===== src/rtl/multi_clock_gen.sv =====
// Bank of programmable clock dividers with shadowed, wrap-aligned retargeting,
// fed by a reset sequencer that holds the channels off for RST_CYCLES after release.
module multi_clock_gen #(
    parameter int NCH        = 4,
    parameter int DIV_W      = 8,
    parameter int RST_CYCLES = 16,
    parameter int DEF_DIV    = 2
) (
    input  logic                                     clk,
    input  logic                                     rst_n,
    input  logic                                     soft_rst,
    input  logic [NCH-1:0]                           en,
    input  logic                                     cfg_wr,
    input  logic [((NCH > 1) ? $clog2(NCH) : 1)-1:0] cfg_ch,
    input  logic [DIV_W-1:0]                         cfg_div,
    input  logic [DIV_W-1:0]                         cfg_phase,
    output logic [NCH-1:0]                           clk_out,
    output logic [NCH-1:0]                           tick,
    output logic                                     rst_out_n,
    output logic                                     ready
);

    localparam int SCW = $clog2(RST_CYCLES + 1);

    typedef enum logic {HOLD, RUN} seq_state_e;

    seq_state_e     state_q, state_d;
    logic [SCW-1:0] scnt_q, scnt_d;

    logic [DIV_W-1:0] div_q  [NCH];
    logic [DIV_W-1:0] div_d  [NCH];
    logic [DIV_W-1:0] ph_q   [NCH];
    logic [DIV_W-1:0] ph_d   [NCH];
    logic [DIV_W-1:0] sdiv_q [NCH];
    logic [DIV_W-1:0] sdiv_d [NCH];
    logic [DIV_W-1:0] sph_q  [NCH];
    logic [DIV_W-1:0] sph_d  [NCH];
    logic [DIV_W-1:0] cnt_q  [NCH];
    logic [DIV_W-1:0] cnt_d  [NCH];

    logic [NCH-1:0] pend_q, pend_d;
    logic [NCH-1:0] run_q, run_d;
    logic [NCH-1:0] clk_q, clk_d;
    logic [NCH-1:0] tick_q, tick_d;
    logic [NCH-1:0] hit, wrap;

    function automatic logic [DIV_W-1:0] eff_div(input logic [DIV_W-1:0] d);
        return (d < DIV_W'(2)) ? DIV_W'(2) : d;
    endfunction

    function automatic logic [DIV_W-1:0] eff_ph(input logic [DIV_W-1:0] d,
                                                input logic [DIV_W-1:0] p);
        return (p >= eff_div(d)) ? '0 : p;
    endfunction

    always_ff @(posedge clk) begin
        if (!rst_n) begin
            state_q <= HOLD;
            scnt_q  <= '0;
        end else begin
            state_q <= state_d;
            scnt_q  <= scnt_d;
        end
    end

    // The count saturates at RST_CYCLES; the sample after that releases the system reset.
    always_comb begin
        state_d = state_q;
        scnt_d  = scnt_q;
        if (soft_rst) begin
            state_d = HOLD;
            scnt_d  = '0;
        end else if (state_q == HOLD) begin
            if (scnt_q == SCW'(RST_CYCLES)) begin
                state_d = RUN;
            end else begin
                scnt_d = scnt_q + SCW'(1);
            end
        end
    end

    always_comb begin
        rst_out_n = (state_q == RUN);
        ready     = (state_q == RUN);
    end

    always_comb begin
        hit    = '0;
        wrap   = '0;
        run_d  = '0;
        pend_d = pend_q;
        clk_d  = '0;
        tick_d = '0;
        for (int i = 0; i < NCH; i++) begin
            div_d[i]  = div_q[i];
            ph_d[i]   = ph_q[i];
            sdiv_d[i] = sdiv_q[i];
            sph_d[i]  = sph_q[i];
            cnt_d[i]  = cnt_q[i];
            hit[i]    = cfg_wr && (int'(cfg_ch) == i);
            wrap[i]   = (cnt_q[i] == eff_div(div_q[i]) - DIV_W'(1));
            run_d[i]  = (state_d == RUN) && en[i];

            if (run_q[i] && !run_d[i]) begin
                if (pend_q[i]) begin
                    div_d[i] = sdiv_q[i];
                    ph_d[i]  = sph_q[i];
                end
                if (hit[i]) begin
                    div_d[i] = cfg_div;
                    ph_d[i]  = cfg_phase;
                end
                pend_d[i] = 1'b0;
            end else if (run_q[i]) begin
                // Swap only at the period boundary so the output never sees a runt pulse.
                if (pend_q[i] && wrap[i]) begin
                    div_d[i]  = sdiv_q[i];
                    ph_d[i]   = sph_q[i];
                    pend_d[i] = 1'b0;
                end
                if (hit[i]) begin
                    sdiv_d[i] = cfg_div;
                    sph_d[i]  = cfg_phase;
                    pend_d[i] = 1'b1;
                end
            end else if (hit[i]) begin
                div_d[i] = cfg_div;
                ph_d[i]  = cfg_phase;
            end

            if (!run_d[i] || !run_q[i]) begin
                cnt_d[i] = eff_ph(div_d[i], ph_d[i]);
            end else if (wrap[i]) begin
                cnt_d[i] = '0;
            end else begin
                cnt_d[i] = cnt_q[i] + DIV_W'(1);
            end

            clk_d[i]  = run_d[i] && (cnt_d[i] < (eff_div(div_d[i]) >> 1));
            tick_d[i] = run_d[i] && (cnt_d[i] == '0);
        end
    end

    always_ff @(posedge clk) begin
        if (!rst_n) begin
            run_q  <= '0;
            pend_q <= '0;
            clk_q  <= '0;
            tick_q <= '0;
            for (int i = 0; i < NCH; i++) begin
                div_q[i]  <= DIV_W'(DEF_DIV);
                ph_q[i]   <= '0;
                sdiv_q[i] <= DIV_W'(DEF_DIV);
                sph_q[i]  <= '0;
                cnt_q[i]  <= '0;
            end
        end else begin
            run_q  <= run_d;
            pend_q <= pend_d;
            clk_q  <= clk_d;
            tick_q <= tick_d;
            for (int i = 0; i < NCH; i++) begin
                div_q[i]  <= div_d[i];
                ph_q[i]   <= ph_d[i];
                sdiv_q[i] <= sdiv_d[i];
                sph_q[i]  <= sph_d[i];
                cnt_q[i]  <= cnt_d[i];
            end
        end
    end

    assign clk_out = clk_q;
    assign tick    = tick_q;

endmodule


===== config.mk =====
export PLATFORM = asap7
export DESIGN_NAME = multi_clock_gen
export DESIGN_NICKNAME = d
export VERILOG_FILES = /design/src/rtl/multi_clock_gen.sv
export SDC_FILE = /design/constraint.sdc
export NUM_CORES = 1
export LEC_CHECK = 0
export ABC_AREA = 1
export BUFFER_PORTS_ARGS = -buffer_cell BUFx3_ASAP7_75t_R
export CORE_ASPECT_RATIO = 1.4
export CORE_MARGIN = 1.2
export CORE_UTILIZATION = 40
export CORNER = BC
export CTS_BUF_LIST = BUFx4_ASAP7_75t_R BUFx8_ASAP7_75t_R
export CTS_CLUSTER_DIAMETER = 25
export DETAILED_ROUTE_END_ITERATION = 6
export PLACE_DENSITY = 0.6
export SLEW_MARGIN = 20
export SYNTH_ARGS = -nofsm -noshare
export SYNTH_HDL_FRONTEND = slang
export SYNTH_SLANG_ARGS = --single-unit

===== constraint.sdc =====
# times in ps, capacitances in fF
create_clock -name clk -period 1380 [get_ports clk]
set_input_delay 276 -clock clk [delete_from_list [all_inputs] [get_ports clk]]
set_output_delay 276 -clock clk [all_outputs]
set_load 2 [all_outputs]

==> reports/results.tsv, run 1 <==
metric	value	unit
status	finished, final reports clean	
synthesized area per cell	0.1115	sq um
WHS	41.27	ps
Hold Vio Cnt, Final	0	
Max Transition Viols Final	0	
postcts setup bufs	0	
fmax	1350	MHz
Top FF cell, synth	DFFHQNx1	
Hold-fix buffers, CTS	0	
row count	103	
crit end category	register	
Setup TNS Final	0	ps
Die X	22.41	microns
Post-route DRC	0	
Post-CTS Resized	0	
Die H	30.41	microns
Slew @ Worst Pin	255.6	ps
CP Cell Sequence	BUFx3 > INVx1 > AND3x1 > INVx1 > OA21x2 > INVx1 > OA211x2 > AOI21x1 > INVx1 > XOR2x2 > NOR2x1 > NAND2x1 > INVx1 > AOI21x1 > AOI21x1 > XOR2x2 > NAND2x1 > OAI21x1 > AOI21x1	
Yosys cell types	38	
core area	554.1	sq um
Worst setup SP type	input pin	
net count after synthesis	2037	
unrepaired setup endpoints after global routing	false	
Iter 0 DRT Violations	281	
maxcap violations	0	
register area share after synthesis	23.67	%
final wirelength	5358	microns
post-route insts no fill	2186	
IO Pins	36	
largest net degree at the start of global routing	95	
slowest library cell on the worst path	AND3x1	
most common cell after layout, fill and taps aside	INVx1	
crit path max fanout	24	
min Tclk post-route	740.5	ps
Total GRT Usage	9.438	%
yosys synthesis warning count	1	
clk sinks	182	
DRT antenna net count	0	
Rel. slew slack	20.12	%
grt ovf	0	
CTS H-tree depth	4	
Crit Path Class	in -> reg	
Leakage	155.8	nW
WP data arrival	784	ps
Clock Latency Late Sink	53	ps
final setup fails	0	
Hold Path Class	reg -> reg	
CTS tree	built	
Clock Path Buffers	2	
Vias/cell	7.553	
Post-Syn Area	224.2	sq um
IO buf count	35	
Wirelength per Cell	2.451	microns
die area	681.5	sq um
Routability Congestion	0.6037	
clock skew	5.180	ps
slowest cell delay on critical path	84	ps
n_diodes	0	
Pre-antenna DRT Iters	4	
vias in the first global route	15348	
share of cells above drive strength 1	22.12	%
placed instance area	225.8	sq um
Layout Nets	1993	
placed cell count	2154	
Num CTS Buffers	17	
Core Util, Final	41.72	%
first-pass GRT wire length	8238	microns
Worst VDD drop	0.8394	mV
total number of vias	16510	
Area Growth Syn to Fin	3.122	%
cell area after layout	231.2	sq um
commonest non-fill, non-tap cells in the layout	INVx1 (289), NOR2x1 (226), NAND2x1 (202)	
Required @ worst endpoint	1423	ps
fin crit share	53.66	%
Cell Pwr Density	2055	mW/mm^2
clk slew on worst S/H paths	17	ps
Post-DP HPWL	4003	microns
most used cell, CP	INVx1	
clk root buf	BUFx8	
asr flop ratio synth	0	%
Initial Util	40.46	%
synthesized flop and latch total	182	
Post-Syn Instances	2011	
## cells by family (layout without fill, tap and decap cells)
| family | count (synthesis) | count (layout) | share of synthesized area, % |
|---|---|---|---|
| adders and majority gates | 4 | 4 | 0.2341 |
| xor gates and xnor gates | 55 | 55 | 3.960 |
| AOI/OAI and AO/OA | 616 | 616 | 30.82 |
| and+or+nand+nor | 761 | 761 | 32.16 |
| buffers and inverters | 393 | 362 | 9.156 |
| DFF | 182 | 182 | 23.67 |
## worst max-delay path, delay by kind of cell
family          cells  cell delay (ps)
simple gates        4              116
compound gates      7              130
buf+inv             6              186
xor+xnor            2               56
## worst paths after layout
kind / to / cells after the start / slack (ps) / from
setup / recovery: clk_out[0] / 19 / 639 / cfg_ch[0]
hold / removal: sdiv_q[1][3] / 1 / 41 / sdiv_q[1][3]
setup reg to reg: clk_out[0] / 16 / 759 / pend_q[0]
hold reg to reg: sdiv_q[1][3] / 1 / 41 / sdiv_q[1][3]
## power by group
part           switching, W  internal (W)
combinational     0.0000698     0.0000420
clock             0.0000899     0.0000652
sequential       0.00000460      0.000204
total              0.000164      0.000311
## Yosys cell counts (6+ instances only)
cell,n,area share [%]
AND2x2,128,5.0
AND3x1,91,3.6
AND4x1,8,0.36
AO21x1,118,4.6
AO221x1,6,0.39
AO22x1,43,2.5
AOI211x1,8,0.62
AOI21x1,131,6.8
AOI22x1,24,1.6
BUFx2,92,3.0
DFFHQNx1,182,24
INVx1,290,5.7
NAND2x1,202,7.9
NAND2x2,11,0.72
NAND3x1,39,2.8
NOR2x1,226,8.8
NOR2x2,6,0.39
NOR3x1,9,0.64
OA211x2,35,1.8
OA21x2,117,5.3
OAI21x1,128,6.7
OR2x2,6,0.23
OR4x1,26,1.2
XOR2x2,47,3.4
## sequential cells by signal, summed over array words and instances, names as in the netlist
name     cells
clk_out      4
sph_q       32
div_q       32
ph_q        32
tick         4
pend_q       4
sdiv_q      32
run_q        4
scnt_q       5
ready        1
cnt_q       32
## layer usage
| metal | up-vias | routed length [microns] | global-route usage (%) |
|---|---|---|---|
| M1 | 6522 | - | - |
| M2 | 9272 | 1939 | 19.93 |
| M3 | 660 | 2992 | 22.13 |
| M4 | 56 | 328 | 1.244 |
| M5 | 0 | 97 | 1.750 |
| M6 | 0 | 0 | 0 |
| M7 | - | 0 | 0 |
## stage by stage
step | setup WS [ps] | total power [W]
6_report | 639.5 | 0.0004752
5_1_grt | 630.1 | 0.0004883
4_1_cts | 652.7 | 0.0004774
3_5_place_dp | 592.4 | 0.0003275
3_3_place_gp | 598.7 | 0.0003264
2_1_floorplan | 771.2 | 0.0003134
## area by class of cell
class | count | area [sq um]
Sequential cell | 182 | 53.07
Fill cell | 2852 | 322.9
Timing Repair Buffer | 36 | 3.149
Clock buffer | 17 | 2.974
Tap cell | 206 | 6.007
Inverter | 294 | 12.93
Multi-Input combinational cell | 1436 | 150.6
Clock inverter | 15 | 2.464
No activity file was read; power rests on OpenSTA's default activity.
==> run 2, diff against run 1 <==
ABC_AREA = 0   (was 1)
clock period = 765 ps   (was 1380 ps; I/O delays follow)
==> run 2 against run 1 <==
  * Count of clock-buffer cells in the layout up 6
  * Die area down 8.1%
  * Sequential share of layout area up 2.5 points
  * Largest cell class unchanged
  * Utilization down 0.30 points
  * Register-to-register slack worse by 530 ps
  * Sequential power up 85%
  * Non-clock buffer count up 4
  * Critical endpoint is now tick[1]
  * Combinational power up 94%
  * Final cell count down 19%
  * Synthesized cell count down 19%
  * Global-route usage up 0.44 points
  * Worst hold slack better by 7.0 ps
==> reports/results.tsv, run 2 <==
metric	value	unit	change
most frequent cell after synthesis	DFFHQNx1		
Hold Vio Cnt, Final	0		unchanged
CTS tree	built		
yosys synthesis warning count	1		unchanged
clk sinks	182		unchanged
synthesized area per cell	0.1253	sq um	+12%
IO Pins	36		unchanged
Psw	0.0002791	W	+70%
Worst setup SP type	input pin		
Clock Path Buffers	2		unchanged
Initial Util	40.60	%	+0.14 points
M3 WL	2841	microns	-5.0%
Top FF cell, synth	DFFHQNx1		
Rel. slew slack	33.13	%	+13 points
fmax	1725	MHz	
Total GRT Usage	9.875	%	+0.44 points
Worst Hold End	sdiv_q[0][1]		
largest net degree at the start of global routing	83		-13%
Post-CTS Resized	0		unchanged
DRT antenna net count	0		unchanged
most common cell after layout, fill and taps aside	DFFHQNx1		
placed instance area	203.6	sq um	-9.8%
asr flop ratio synth	0	%	unchanged
Clock Latency Late Sink	54	ps	about the same
Yosys top cell area share	25.99	%	+2.3 points
clk slew on worst S/H paths	15	ps	about the same
commonest non-fill, non-tap cells in the layout	DFFHQNx1 (182), NAND2x1 (120), INVx1 (115)		
clk root buf	BUFx8		
core area	503.0	sq um	-9.2%
Hold-fix buffers, CTS	0		unchanged
synthesized flop and latch total	182		unchanged
n_diodes	0		unchanged
slowest cell delay on critical path	69	ps	-16 ps
share of cells above drive strength 1	32.76	%	+11 points
R2R cell count	15		-1
Clk network pwr share	31.9	%	-0.7 points
largest area contributor in the netlist	DFFHQNx1		
Crit Path Class	in -> reg		
cell area after layout	208.3	sq um	-9.9%
crit path max fanout	22		-8.3%
Yosys cell types	48		+26%
WHS	48.23	ps	+6.956 ps
Setup TNS Final	0	ps	unchanged
slowest library cell on the worst path	AND3x1		
Leakage	131.8	nW	-15%
die area	626.2	sq um	-8.1%
row count	98		-4.9%
net count after synthesis	1656		-19%
first-pass GRT wire length	7844	microns	-4.8%
vias in the first global route	13903		-9.4%
Post-Syn Area	204.2	sq um	-8.9%
fin crit share	75.78	%	
Post-DP HPWL	3846	microns	-3.9%
unrepaired setup endpoints after global routing	false		
total number of vias	15591		-5.6%
final wirelength	5248	microns	-2.1%
clock skew	5.974	ps	+0.7941 ps
Iter 0 DRT Violations	396		+41%
Net Sw Frac	31.59	%	-3.0 points
CP Cell Sequence	BUFx3 > INVx1 > AND3x1 > OA33x2 > NOR2x1 > OA33x2 > OA211x2 > OA211x2 > OR4x1 > OA211x2 > OA211x2 > OR3x2 > AO33x2 > OR3x1 > NOR3x1 > AND4x2		
most used cell, CP	OA211x2		
FF-to-FF End	tick[1]		
min Tclk post-route	579.8	ps	
Vias/cell	8.804		+17%
sequential power share	43.4	%	-0.4 points
Cell Pwr Density	4240	mW/mm^2	+110%
top cells by area, synth	DFFHQNx1 (26%), OA211x2 (5.6%), NAND2x1 (5.1%), AND2x2 (4.8%), NOR2x1 (4.3%)		
IO buf count	35		unchanged
final setup fails	0		unchanged
Routability Congestion	0.5846		-3.2%
Max Transition Viols Final	0		unchanged
Worst VDD drop	1.419	mV	+69%
Hold Path Class	reg -> reg		
Die X	21.50	microns	-4.1%
WP data arrival	622	ps	-162 ps
Hold Crit Start	sdiv_q[0][1]		
Pre-antenna DRT Iters	4		unchanged
Wirelength per Cell	2.963	microns	+21%
Post-Syn Instances	1630		-19%
grt ovf	0		unchanged
Layout Nets	1588		-20%
Area Growth Syn to Fin	2.028	%	
register area share after synthesis	25.99	%	+2.3 points
Die H	29.13	microns	-4.2%
postcts setup bufs	0		unchanged
Commonest cells post-synth	DFFHQNx1 (182), NAND2x1 (120), INVx1 (116), BUFx2 (114), AND2x2 (111)		
Required @ worst endpoint	807	ps	-616 ps
M2 WL	1828	microns	-5.7%
reg2reg setup slack	226	ps	-532 ps
status	finished, final reports clean		
Gate power share	24.6	%	+1.0 points
crit end category	register		
CTS H-tree depth	4		unchanged
Num CTS Buffers	17		unchanged
P_int	0.0006042	W	+94%
wire length on M4	354	microns	+7.9%
maxcap violations	0		unchanged
Post-route DRC	0		unchanged
hold path depth	2		+1
Reg-to-Reg Start	div_q[1][2]		
Slew @ Worst Pin	214.0	ps	-41.66 ps
## run 2: cell families after synthesis
kind of cell | synth area share, %
buffers and inverters | 7.311
AOI/OAI and AO/OA | 33.79
adders and majority gates | 0.5783
xor gates and xnor gates | 3.927
DFF | 25.99
and+or+nand+nor | 28.40
## run 2: power by group through the flow
stage	Sequential, W	Combinational [W]	Clock, W
2_1_floorplan	0.000391	0.000198	0
3_3_place_gp	0.000396	0.000215	0
3_5_place_dp	0.000396	0.000216	0
4_1_cts	0.000384	0.000216	0.000284
5_1_grt	0.000384	0.000226	0.000293
6_report	0.000384	0.000217	0.000282
## run 2: layout make-up
cell class	instances	area (sq um)
tap	196	5.715
clock inverter	9	0.8311
clock buffer	23	3.878
fill	2463	294.6
timing repair buffer	40	3.499
inverter	117	5.147
sequential	182	53.07
multi-input combinational	1204	136.2
## run 2: layer usage
layer / up-vias / global-route usage [%] / share of wire (%)
M2: 8815 / 20.36 / 35
M5: 5 / 2.918 / 3.8
M7: - / 0.3789 / 0.42
M3: 845 / 22.21 / 54
M4: 107 / 1.735 / 6.7
M1: 5815 / - / -
M6: 4 / 0.02982 / 0.019
## run 2: worst max path at each step
stage | from | endpoint | slack [ps]
floorplan | soft_rst | tick[1] | 183
global placement | soft_rst | tick[1] | 140
detailed placement | soft_rst | tick[1] | 138
CTS | soft_rst | tick[1] | 197
global route | cfg_ch[1] | tick[1] | 179
finish | cfg_ch[1] | tick[1] | 185
## run 2: worst max-delay path: cells and delay by family
kind / cells / cell delay [ps]
AND/OR/NAND/NOR: 7 / 195
AO/OA/AOI/OAI: 7 / 228
buffers and inverters: 2 / 26
## run 2: per-stage QoR
step	total power [W]	setup slack (ps)	std cells	util (%)
after global routing	0.0009034	178.7	1771	41.43
after CTS	0.0008842	197.2	1771	41.43
after global placement	0.0006112	139.6	1739	40.49
after detailed placement	0.0006122	137.7	1739	40.49
final	0.0008834	185.2	1771	41.43
after floorplan	0.0005892	183.5	1630	-
==> run 3, diff against run 2 <==
PLACE_DENSITY = 0.62   (was 0.6)
clock period = 520 ps   (was 765 ps; I/O delays follow)
==> run 3 against run 2 <==
  * Via count is 1.5% higher
  * Register-to-register slack worse by 190 ps
  * Worst hold slack worse by 0.36 ps
==> reports/results.tsv, run 3 (synthesis results as in run 2) <==
metric	value	unit	change
Pwr Total	0.001305	W	+48%
largest net degree at the start of global routing	63		-24%
Reg-to-Reg Start	div_q[1][1]		
reg2reg setup slack	35	ps	-192 ps
min Tclk post-route	485.5	ps	
hold path depth	2		unchanged
DRT antenna net count	0		unchanged
unrepaired setup endpoints after global routing	false		
Required @ worst endpoint	566	ps	-241 ps
IO buf count	35		unchanged
Total GRT Usage	9.833	%	-0.042 points
first-pass GRT wire length	7842	microns	about the same
Clock Latency Late Sink	53	ps	about the same
Cell Pwr Density	6110	mW/mm^2	+44%
cell area after layout	213.5	sq um	+2.5%
final setup fails	0		unchanged
Worst setup SP type	register		
WP data arrival	532	ps	-90 ps
row count	98		unchanged
Num CTS Buffers	17		unchanged
fin crit share	93.36	%	
Crit Path Class	reg -> reg		
placed instance area	208.9	sq um	+2.6%
die area	626.2	sq um	unchanged
Post-route DRC	0		unchanged
Worst Hold End	sdiv_q[0][1]		
final wirelength	5240	microns	-0.15%
Wirelength per Cell	2.868	microns	-3.2%
Die H	29.13	microns	unchanged
Initial Util	40.60	%	unchanged
vias in the first global route	14141		+1.7%
slowest cell delay on critical path	64	ps	-5 ps
Rel. slew slack	28.05	%	-5.1 points
Pre-antenna DRT Iters	5		+1
IO Pins	36		unchanged
Area Growth Syn to Fin	4.563	%	
crit path max fanout	9		-59%
Hold-fix buffers, CTS	0		unchanged
share of cells above drive strength 1	35.07	%	+2.3 points
commonest non-fill, non-tap cells in the layout	DFFHQNx1 (182), NAND2x1 (120), INVx1 (115)		
Post-DP HPWL	3937	microns	+2.4%
Leakage	139.2	nW	+5.6%
CTS H-tree depth	4		unchanged
most used cell, CP	OR3x1		
clk root buf	BUFx8		
WHS	47.87	ps	-0.3605 ps
CTS tree	built		
n_diodes	0		unchanged
maxcap violations	0		unchanged
clock skew	5.326	ps	-0.6474 ps
placed cell count	1795		+3.2%
crit end category	register		
Clock Path Buffers	2		unchanged
CP Cell Sequence	AND5x1 > AND3x1 > NOR3x1 > AO211x2 > OR3x1 > AO211x2 > OA22x2 > OR3x1 > OA211x2 > OA211x2 > OR3x2 > AO33x2 > OR3x1 > NOR3x1 > AND4x2		
Worst VDD drop	2.427	mV	+71%
Hold Path Class	reg -> reg		
Max Transition Viols Final	0		unchanged
Post-CTS Resized	0		unchanged
fmax	2060	MHz	
slowest library cell on the worst path	DFFHQNx1		
R2R cell count	15		unchanged
Hold Vio Cnt, Final	0		unchanged
total number of vias	15826		+1.5%
FF-to-FF End	tick[1]		
core area	503.0	sq um	unchanged
most common cell after layout, fill and taps aside	DFFHQNx1		
postcts setup bufs	0		unchanged
Vias/cell	8.662		-1.6%
clk slew on worst S/H paths	16	ps	about the same
grt ovf	0		unchanged
Iter 0 DRT Violations	349		-12%
Die X	21.50	microns	unchanged
Layout Nets	1644		+3.5%
Setup TNS Final	0	ps	unchanged
status	finished, final reports clean		
post-route insts no fill	1827		+3.2%
Routability Congestion	0.5936		+1.5%
fillers	2487		+0.97%
clk sinks	182		unchanged
Slew @ Worst Pin	230.2	ps	+16.26 ps
Hold Crit Start	sdiv_q[0][1]		
run 3: report_power, final:
part           total, W  leakage [nW]  switching [W]  internal [W]
Combinational  0.000337           106       0.000184      0.000153
Sequential     0.000563          29.6      0.0000181      0.000545
Clock          0.000405          3.85       0.000211      0.000194
run 3: area by class of cell:
| class | count | area, sq um | area share (%) |
|---|---|---|---|
| timing repair buffer | 96 | 8.806 | 4.124 |
| clock inverter | 10 | 0.8748 | 0.4097 |
| sequential | 182 | 53.07 | 24.85 |
| tap | 196 | 5.715 | 2.677 |
| multi-input combinational | 1204 | 136.2 | 63.79 |
| clock buffer | 22 | 3.703 | 1.734 |
| inverter | 117 | 5.147 | 2.410 |
run 3: through the flow:
stage,utilization [%],setup WS (ps)
floorplan,-,2.168
global placement,41.54,12.46
detailed placement,41.54,10.91
CTS,42.45,38.98
global route,42.45,25.05
finish,42.45,34.54
run 3: how the worst max path moves through the flow:
stage	startpoint	endpoint	slack (ps)
3_5_place_dp	soft_rst	tick[1]	11
6_report	div_q[1][1]	tick[1]	35
4_1_cts	div_q[0][1]	clk_out[0]	39
2_1_floorplan	soft_rst	tick[1]	2
5_1_grt	div_q[1][1]	tick[1]	25
3_3_place_gp	soft_rst	tick[1]	12
run 3: worst max-delay path, delay by kind of cell (launching register included):
family | cells | cell delay [ps]
AND/OR/NAND/NOR | 9 | 234
AO/OA/AOI/OAI | 6 | 176
flip-flops | 1 | 64
run 3: routing by layer:
metal / wire length (microns) / part of all wire (%) / track usage (%)
M7: 3 / 0.057 / 0
M6: 1 / 0.019 / 0
M2: 1798 / 34 / 20.16
M4: 377 / 7.2 / 1.542
M5: 192 / 3.7 / 2.980
M3: 2867 / 55 / 22.49
